<file path="src/rtl/rob_alloc_ctrl_if.sv">
// rtl/rob_alloc_ctrl_if.sv - dispatch, rename-allocate and commit signals of the ROB allocator
// Master is the decode/commit side; slave is rob_alloc_ctrl.
`ifndef ROB_ID_WIDTH
`define ROB_ID_WIDTH 3
`endif

interface rob_alloc_ctrl_if #(
    parameter int ROB_W = `ROB_ID_WIDTH
);
    logic             disp_valid;
    logic             disp_has_rd;
    logic [4:0]       disp_rd;
    logic             disp_ready;
    logic [ROB_W-1:0] disp_rob_id;
    logic             rat_we;
    logic [4:0]       rat_rw_addr;
    logic [ROB_W-1:0] rat_write_rob_id;
    logic             commit_valid;
    logic [ROB_W-1:0] commit_rob_id;

    modport master (
        output disp_valid, disp_has_rd, disp_rd, commit_valid, commit_rob_id,
        input  disp_ready, disp_rob_id, rat_we, rat_rw_addr, rat_write_rob_id
    );

    modport slave (
        input  disp_valid, disp_has_rd, disp_rd, commit_valid, commit_rob_id,
        output disp_ready, disp_rob_id, rat_we, rat_rw_addr, rat_write_rob_id
    );
endinterface

</file>
<file path="src/rtl/rob_alloc_ctrl.sv">
// rtl/rob_alloc_ctrl.sv - in-order ROB tag allocator with post-flush drain sequencing
// Define ROB_ALLOC_PERF_EN to build the saturating dispatch stall counter.
`ifndef ROB_ID_WIDTH
`define ROB_ID_WIDTH 3
`endif

module rob_alloc_ctrl #(
    parameter int ROB_W     = `ROB_ID_WIDTH,
    parameter int DRAIN_CYC = 2
) (
    input  logic                clk,
    input  logic                rst,
    input  logic                flush_i,
    rob_alloc_ctrl_if.slave     disp,
    output logic [ROB_W:0]      alloc_count_o,
    output logic                full_o,
    output logic                empty_o,
    output logic                err_o,
    output logic [31:0]         stall_cycles_o
);
    localparam logic [0:0]   S_RUN   = 1'b0;
    localparam logic [0:0]   S_DRAIN = 1'b1;
    localparam logic [ROB_W:0] DEPTH = {1'b1, {ROB_W{1'b0}}};
    localparam logic [3:0]   DRAIN_LOAD = (DRAIN_CYC == 0) ? 4'd0 : 4'(DRAIN_CYC - 1);

    logic [ROB_W-1:0] head_q, head_d;
    logic [ROB_W-1:0] tail_q, tail_d;
    logic [ROB_W:0]   count_q, count_d;
    logic [0:0]       state_q, state_d;
    logic [3:0]       drain_q, drain_d;
    logic             err_q, err_d;

    logic fire;
    logic commit_ok;
    logic commit_bad;
    logic run_cycle;

    assign full_o  = (count_q == DEPTH);
    assign empty_o = (count_q == '0);
    assign err_o   = err_q;
    assign alloc_count_o = count_q;

    assign disp.disp_ready       = (state_q == S_RUN) & ~full_o & ~flush_i;
    assign disp.disp_rob_id      = tail_q;
    assign fire                  = disp.disp_valid & disp.disp_ready;
    assign disp.rat_we           = fire & disp.disp_has_rd & (disp.disp_rd != 5'd0);
    assign disp.rat_rw_addr      = disp.disp_rd;
    assign disp.rat_write_rob_id = tail_q;

    // Commits are only judged in RUN; flush and drain swallow them silently.
    assign run_cycle  = (state_q == S_RUN) & ~flush_i;
    assign commit_ok  = run_cycle & disp.commit_valid & ~empty_o & (disp.commit_rob_id == head_q);
    assign commit_bad = run_cycle & disp.commit_valid & (empty_o | (disp.commit_rob_id != head_q));

    always_comb begin
        head_d  = head_q;
        tail_d  = tail_q;
        count_d = count_q;
        state_d = state_q;
        drain_d = drain_q;
        err_d   = err_q | commit_bad;
        if (flush_i) begin
            head_d  = '0;
            tail_d  = '0;
            count_d = '0;
            if (DRAIN_CYC != 0) begin
                state_d = S_DRAIN;
                drain_d = DRAIN_LOAD;
            end
        end else if (state_q == S_DRAIN) begin
            if (drain_q == 4'd0) state_d = S_RUN;
            else                 drain_d = drain_q - 4'd1;
        end else begin
            if (commit_ok) head_d = head_q + 1'b1;
            if (fire)      tail_d = tail_q + 1'b1;
            unique case ({fire, commit_ok})
                2'b10:   count_d = count_q + 1'b1;
                2'b01:   count_d = count_q - 1'b1;
                default: count_d = count_q;
            endcase
        end
    end

    always_ff @(posedge clk or negedge rst) begin
        if (!rst) begin
            head_q  <= '0;
            tail_q  <= '0;
            count_q <= '0;
            state_q <= S_RUN;
            drain_q <= 4'd0;
            err_q   <= 1'b0;
        end else begin
            head_q  <= head_d;
            tail_q  <= tail_d;
            count_q <= count_d;
            state_q <= state_d;
            drain_q <= drain_d;
            err_q   <= err_d;
        end
    end

`ifdef ROB_ALLOC_PERF_EN
    logic [31:0] stall_q;

    always_ff @(posedge clk or negedge rst) begin
        if (!rst) begin
            stall_q <= '0;
        end else if (disp.disp_valid & ~disp.disp_ready & (stall_q != 32'hFFFF_FFFF)) begin
            stall_q <= stall_q + 32'd1;
        end
    end

    assign stall_cycles_o = stall_q;
`else
    assign stall_cycles_o = '0;
`endif
endmodule

</file>
<file path="src/flat_wrapper.sv">
// flat-port wrapper written by rule: the top's interface ports become plain ports
module rob_alloc_ctrl_flat 
#(
    parameter int ROB_W     = `ROB_ID_WIDTH,
    parameter int DRAIN_CYC = 2
)
  (clk, rst, flush_i, alloc_count_o, full_o, empty_o, err_o, stall_cycles_o, disp_disp_valid, disp_disp_has_rd, disp_disp_rd, disp_commit_valid, disp_commit_rob_id, disp_disp_ready, disp_disp_rob_id, disp_rat_we, disp_rat_rw_addr, disp_rat_write_rob_id);
  rob_alloc_ctrl_if #(.ROB_W(ROB_W)) disp_i ();
  input  logic clk;
  input  logic rst;
  input  logic flush_i;
  output logic [ROB_W:0] alloc_count_o;
  output logic full_o;
  output logic empty_o;
  output logic err_o;
  output logic [31:0] stall_cycles_o;
  input wire logic [$bits(disp_i.disp_valid)-1:0] disp_disp_valid;
  input wire logic [$bits(disp_i.disp_has_rd)-1:0] disp_disp_has_rd;
  input wire logic [$bits(disp_i.disp_rd)-1:0] disp_disp_rd;
  input wire logic [$bits(disp_i.commit_valid)-1:0] disp_commit_valid;
  input wire logic [$bits(disp_i.commit_rob_id)-1:0] disp_commit_rob_id;
  output wire logic [$bits(disp_i.disp_ready)-1:0] disp_disp_ready;
  output wire logic [$bits(disp_i.disp_rob_id)-1:0] disp_disp_rob_id;
  output wire logic [$bits(disp_i.rat_we)-1:0] disp_rat_we;
  output wire logic [$bits(disp_i.rat_rw_addr)-1:0] disp_rat_rw_addr;
  output wire logic [$bits(disp_i.rat_write_rob_id)-1:0] disp_rat_write_rob_id;
  assign disp_i.disp_valid = disp_disp_valid;
  assign disp_i.disp_has_rd = disp_disp_has_rd;
  assign disp_i.disp_rd = disp_disp_rd;
  assign disp_i.commit_valid = disp_commit_valid;
  assign disp_i.commit_rob_id = disp_commit_rob_id;
  assign disp_disp_ready = disp_i.disp_ready;
  assign disp_disp_rob_id = disp_i.disp_rob_id;
  assign disp_rat_we = disp_i.rat_we;
  assign disp_rat_rw_addr = disp_i.rat_rw_addr;
  assign disp_rat_write_rob_id = disp_i.rat_write_rob_id;
  rob_alloc_ctrl #(.ROB_W(ROB_W), .DRAIN_CYC(DRAIN_CYC)) u_core (.clk(clk), .rst(rst), .flush_i(flush_i), .disp(disp_i), .alloc_count_o(alloc_count_o), .full_o(full_o), .empty_o(empty_o), .err_o(err_o), .stall_cycles_o(stall_cycles_o));
endmodule
</file>
<file path="config.mk">
export PLATFORM = asap7
export DESIGN_NAME = rob_alloc_ctrl_flat
export DESIGN_NICKNAME = d
export VERILOG_FILES = /design/src/rtl/rob_alloc_ctrl_if.sv /design/src/rtl/rob_alloc_ctrl.sv /design/src/flat_wrapper.sv
export SDC_FILE = /design/constraint.sdc
export NUM_CORES = 1
export LEC_CHECK = 0
export BUFFER_PORTS_ARGS = -buffer_cell BUFx2_ASAP7_75t_R
export CAP_MARGIN = 20
export CELL_PAD_IN_SITES_DETAIL_PLACEMENT = 1
export CELL_PAD_IN_SITES_GLOBAL_PLACEMENT = 1
export CORE_MARGIN = 3
export CORE_UTILIZATION = 35
export CORNER = BC
export DETAILED_ROUTE_END_ITERATION = 6
export GPL_ROUTABILITY_DRIVEN = 0
export PLACE_DENSITY_LB_ADDON = 0.1
export SLEW_MARGIN = 20
export SYNTH_ARGS = -nofsm -noshare
export SYNTH_HDL_FRONTEND = slang
export SYNTH_SLANG_ARGS = --single-unit
</file>
<file path="constraint.sdc">
# times in ps, capacitances in fF
create_clock -name clk -period 300 [get_ports clk]
set_input_delay 45 -clock clk [delete_from_list [all_inputs] [get_ports clk]]
set_output_delay 45 -clock clk [all_outputs]
set_load 0.5 [all_outputs]
</file>
==> results of run 1 <==
[metrics by stage]
| step | area (µm²) | utilization (%) | hold slack (ps) |
|---|---|---|---|
| 2_1_floorplan | 19.3 | - | 28.1 |
| 3_3_place_gp | 20.0 | 42.5 | 39.1 |
| 3_5_place_dp | 20.0 | 42.5 | 38.7 |
| 4_1_cts | 20.4 | 43.4 | 15.3 |
| 5_1_grt | 20.4 | 43.4 | 14.2 |
| 6_report | 20.4 | 43.4 | 14.8 |
[placed cells by master (no fill, tap or decap), drive strengths merged]
cell,count
AND2,5
OR4,5
AND3,8
NOR2,5
XNOR2,5
AND5,1
OAI22,1
TIELO,32
AOI211,3
AO21,4
BUF,38
AOI21,1
OAI21,5
FA,1
TIEHI,16
OA21,3
AOI221,1
OR2,1
OA221,1
AND4,2
XOR2,1
OR3,3
DFFASRHQN,16
OA211,2
INV,16
NAND2,4
OR5,1
[final cells by class]
type / instances / area [µm²]
Fill cell: 339 / 26.6
Inverter: 16 / 0.714
Sequential cell: 16 / 6.07
Clock buffer: 4 / 0.394
Tie cell: 48 / 2.10
Multi-Input combinational cell: 63 / 7.17
Timing Repair Buffer: 34 / 2.49
Tap cell: 50 / 1.46
[path summary, 6_finish.rpt]
kind | startpoint | endpoint | slack, ps | depth (start not counted)
worst max-delay path | u_core.head_q[0]$_DFFE_PN0P_ | u_core.alloc_count_o[2]$_DFFE_PN0P_ | 49 | 8
worst min-delay path | rst | u_core.alloc_count_o[1]$_DFFE_PN0P_ | 15 | 1
worst max register to register | u_core.head_q[0]$_DFFE_PN0P_ | u_core.alloc_count_o[2]$_DFFE_PN0P_ | 49 | 8
worst min register to register | u_core.err_o$_DFF_PN0_ | u_core.err_o$_DFF_PN0_ | 38 | 1
max in group asynchronous | rst | u_core.drain_q[2]$_DFFE_PN0P_ | 271 | 1
min in group clk | flush_i | u_core.disp.disp_rob_id[2]$_DFFE_PN0P_ | 29 | 2
[worst register-to-register path: stages, from the launching register on]
cell and delay [ps]:
DFFASRHQNx1 57, XNOR2x1 21, OR4x2 40, AOI211x1 33, FAx1 22, INVx1 16, OAI21x1 14, OA221x2 29
AO21x1 16
[cell families after synthesis]
family,Yosys count
AOI/OAI and AO/OA,21
xor gates and xnor gates,6
adders and majority gates,1
buffers and inverters,59
DFF,16
other,2
and+or+nand+nor,35
[state kept, by name, indices dropped and copies added, names as in the netlist]
name                     cells
u_core.alloc_count_o         4
u_core.err_o                 1
u_core.head_q                3
u_core.disp.disp_rob_id      3
u_core.state_q               1
u_core.drain_q               4
[power by group through the flow]
stage | logic [mW] | registers (mW) | clock network, mW
floorplan | 0.0627 | 0.0744 | 0
global placement | 0.0670 | 0.0758 | 0
detailed placement | 0.0681 | 0.0759 | 0
CTS | 0.0682 | 0.0743 | 0.0563
global route | 0.0736 | 0.0750 | 0.0590
finish | 0.0682 | 0.0743 | 0.0551
[routing by layer]
layer | part of all wire [%] | wire, µm | track usage, % | vias to the layer above
M1 | - | - | - | 447
M3 | 42 | 213 | 6.55 | 96
M6 | 0 | 0 | 0 | 0
M5 | 16 | 82 | 2.99 | 0
M4 | 13 | 63 | 2.08 | 50
M2 | 28 | 142 | 5.57 | 664
M7 | 0 | 0 | 0 | -
==> impl_metrics.ini, run 1 <==
[final_layout]
drive_gt1_share_pct = 31.5
antennaDiodeCount = 0
syn_to_final_growth_pct = 17.7
fin_nets = 197
finalNonFillerCells = 231

[setup_path]
crit_path_end_kind = flop
crit_chain = XNOR2x1 -> OR4x2 -> AOI211x1 -> FAx1 -> INVx1 -> OAI21x1 -> OA221x2 -> AO21x1
worstPathMaxFanout = 7
crit_path_top_delay_cell = DFFASRHQNx1
cp-start-kind = flop
max_stage_delay_ps = 57
arrival_ps = 280
worstPathRequired_ps = 329
critPathKind = flop to flop
cp_num_buf_inv = 1
critical-path-top-delay-family = compound AO/OA/AOI/OAI gates

[power_and_ir_drop]
p_total_mw = 0.198
powerDensity_nw_per_um2 = 9690
leakage_nw = 9.34
ir_drop_mv = 2.42
p_comb_share_pct = 34.5
p_sw_mw = 0.0760
pwr-share-clk_pct = 27.9
seq_power_share_pct = 37.6
swShare_pct = 38.4
power.internal_mw = 0.122

[synth]
synthTopCellsByCount = 40 x BUFx2, 16 x DFFASRHQNx1, 15 x INVx1
synth_area_um2 = 17.3
yosysMostFrequentCell = BUFx2
async_flop_share_pct = 100
synthFlopType = DFFASRHQNx1
synth-compound-area-share_pct = 15.6
ys_seq_elements = 16
synth.area.top_cells = DFFASRHQNx1 35%, BUFx2 17%, INVx1 3.8%, AND3x1 3.5%, OAI21x1 3.4%
synthAdderAreaFrac_pct = 1.18
synth_xor_area_share_pct = 5.80
yosysTopAreaCell = DFFASRHQNx1
synth_top_area_share_pct = 35.0
ys_types = 34
yosysWarningCount = 1
yosys.area_share.simple_pct = 18.8
synth_comb_area_leader = buffers and inverters
syn_inst = 140
synth_area_per_cell_um2 = 0.124
ys_seq_area_share_pct = 35.0

[global_route]
grt_overflow = 0
grt_pass1_wl_um = 715
grt_start_max_net_pins = 17
grt_pass1_vias = 1241
grt_usage_pct = 3.47

[cts]
cts_tree = built
clk_latency_ps = 33
postCtsSetupRepairBufs = 0
root_buffer = BUFx2
clock-sinks = 16
postCtsHoldBufs = 0
clk_path_buf_depth = 2
htreeDepth = 1
cts_made_buffers = 3
clkTransAtPathRegs_ps = 23
cts_resized = 0

[sta]
fin_skew_ps = 3.45
finalCritPeriodShare_pct = 83.6
slew_viol_final = 0
clock.fmax_ghz = 3.99
post-route-min-period_ps = 251
slew_headroom_pct = 81.6
fin_tns_setup_ps = 0
worst_pin_slew_ps = 59.0
hold_viol = 0
rsz0062_at_grt = false
setup_viol = 0
fin_ws_ps = 49.2

[die]
num_io_pins = 66
initial_core_util_pct = 36.9
chipWidth_um = 13.0
rows = 25
core-area_um2 = 47.0
die_height_um = 13.0
die_area_um2 = 170

[detailed_routing]
wl_per_cell_um = 2.18
wirelength_um = 503
vias = 1257
final_antenna_net_count = 0
viasPerCell = 5.44
dr.pass1.iters = 2
drt_iter0_drc = 54
remaining_drc_errors = 0

[placed_design]
dpl.hpwl_um = 443
numPortBuffers = 33
dp_slack_ps = 52.4
dp.cells = 227

[hold_path]
min_path_type = input pin to asynchronous set/reset pin

[job]
cap_viol_max_count = 0

[status]
status = finished clean
No activity file was read; power rests on OpenSTA's default activity.
==> run 2, diff against run 1 <==
Clock period 300 ps to 239 ps, I/O delays scaled along.
==> impl_metrics.ini, run 2 (same netlist as run 1, synthesis figures left out) <==
[status]
status = finished clean

[setup_path]
crit_chain = AND3x2 -> AOI211x1 -> BUFx3 -> AND2x2 -> AND3x1 -> BUFx2
max_stage_delay_ps = 52
cp_num_buf_inv = 2
worstPathRequired_ps = 203
cp-start-kind = flop
crit_path_end_kind = primary output
critical-path-top-delay-family = simple AND/OR/NAND/NOR gates
crit_path_top_delay_cell = DFFASRHQNx1
critPathKind = flop to primary output
arrival_ps = 196
worstPathMaxFanout = 5

[die]
initial_core_util_pct = 36.9
num_io_pins = 66
rows = 25
die_area_um2 = 170
core-area_um2 = 47.0
chipWidth_um = 13.0
die_height_um = 13.0

[job]
cap_viol_max_count = 0

[global_route]
grt_overflow = 0
grt_pass1_vias = 1256
grt_start_max_net_pins = 17
grt_pass1_wl_um = 726
grt_util_m4_pct = 2.25
grt_usage_pct = 3.53
grt_util_m2_pct = 5.95
m3_usage_pct = 6.60
top_usage_layer = M3

[detailed_routing]
final_antenna_net_count = 0
wl_per_cell_um = 2.18
vias = 1248
dr.pass1.iters = 2
viasPerCell = 5.24
remaining_drc_errors = 0
wirelength_um = 518
drt_iter0_drc = 10

[final_layout]
fin_nets = 205
fin_area_um2 = 20.9
multi_input_area_um2 = 7.17
ff_latch_area_um2 = 6.07
syn_to_final_growth_pct = 20.7
n_fill_cell = 348
mostFrequentLayoutCells = 36 x BUFx2, 32 x TIELOx1, 16 x DFFASRHQNx1, 16 x TIEHIx1, 15 x INVx1
drive_gt1_share_pct = 34.0
layout_commonest_cell = BUFx2
antennaDiodeCount = 0

[cts]
clkTransAtPathRegs_ps = 21
postCtsHoldBufs = 0
root_buffer = BUFx2
cts_made_buffers = 3
clk_path_buf_depth = 2
htreeDepth = 1
cts_tree = built
clk_latency_ps = 32
clock-sinks = 16

[power_and_ir_drop]
p_total_mw = 0.237
pwr-share-clk_pct = 20.7
seq_power_share_pct = 38.2
swShare_pct = 40.4
power.internal_mw = 0.141
powerDensity_nw_per_um2 = 11300
ir_drop_mv = 2.49
leakage_nw = 10.0
p_sw_mw = 0.0959
p_comb_share_pct = 41.1

[sta]
worst_pin_slew_ps = 58.4
fin_tns_setup_ps = 0
hold_viol = 0
slew_viol_final = 0
setup_viol = 0
finalCritPeriodShare_pct = 97.2
post-route-min-period_ps = 232
slew_headroom_pct = 81.7
clock.fmax_ghz = 4.31
fin_skew_ps = 2.38
whs_ps = 7.01

[hold_path]
min_path_type = input pin to asynchronous set/reset pin

[placed_design]
dpl.hpwl_um = 453
numPortBuffers = 33
placed_cell_area_um2 = 20.4
==> run 2: changes by cell type in the layout (fill, tap and decap cells not counted), sizes merged <==
cell,before,now
BUF,38,45
==> run 2: path summary, 6_finish.rpt <==
check                      depth (start not counted)                                 from                                endpoint  slack (ps)
max in group asynchronous                          1                                  rst     u_core.alloc_count_o[3]$_DFFE_PN0P_         219
hold / removal                                     1                                  rst                  u_core.err_o$_DFF_PN0_           7
hold reg to reg                                    1               u_core.err_o$_DFF_PN0_                  u_core.err_o$_DFF_PN0_          37
min in group clk                                   3                              flush_i  u_core.disp.disp_rob_id[2]$_DFFE_PN0P_          29
setup reg to reg                                   8  u_core.alloc_count_o[1]$_DFFE_PN0P_     u_core.alloc_count_o[0]$_DFFE_PN0P_          10
setup / recovery                                   6  u_core.alloc_count_o[1]$_DFFE_PN0P_                             disp_rat_we           7
==> run 2: what timing repair did <==
| item | in CTS | in global routing |
|---|---|---|
| setup endpoints to repair | 0 | 1 |
| gates resized for setup | 0 | 0 |
| setup buffers | 0 | 3 |
==> run 2: metal layers <==
metal / part of all wire, % / wire length (µm)
M5: 14 / 73
M6: 0 / 0
M7: 0 / 0
M3: 43 / 225
M2: 29 / 152
M4: 13 / 66
==> run 2: layout make-up <==
type                       instances  area share, %
tap                               50           6.97
inverter                          16           3.41
clock buffer                       3           1.05
timing repair buffer              42           15.3
sequential                        16           29.0
tie                               48           10.0
multi-input combinational         63           34.3
==> run 2: per-stage QoR <==
| step | utilization [%] | setup WS, ps | instances |
|---|---|---|---|
| finish | 44.5 | 6.74 | 238 |
| global route | 44.5 | -0.398 | 238 |
| CTS | 43.9 | 2.44 | 235 |
| detailed placement | 43.5 | 21.5 | 232 |
| global placement | 43.5 | 25.5 | 232 |
| floorplan | - | 5.03 | 186 |
==> run 2: power groups by stage <==
stage | registers (mW) | clock network [mW] | logic (mW)
after floorplan | 0.0934 | 0 | 0.0787
after global placement | 0.0923 | 0 | 0.0921
after detailed placement | 0.0928 | 0 | 0.0930
after CTS | 0.0905 | 0.0504 | 0.0934
after global routing | 0.0913 | 0.0533 | 0.104
final | 0.0906 | 0.0491 | 0.0974
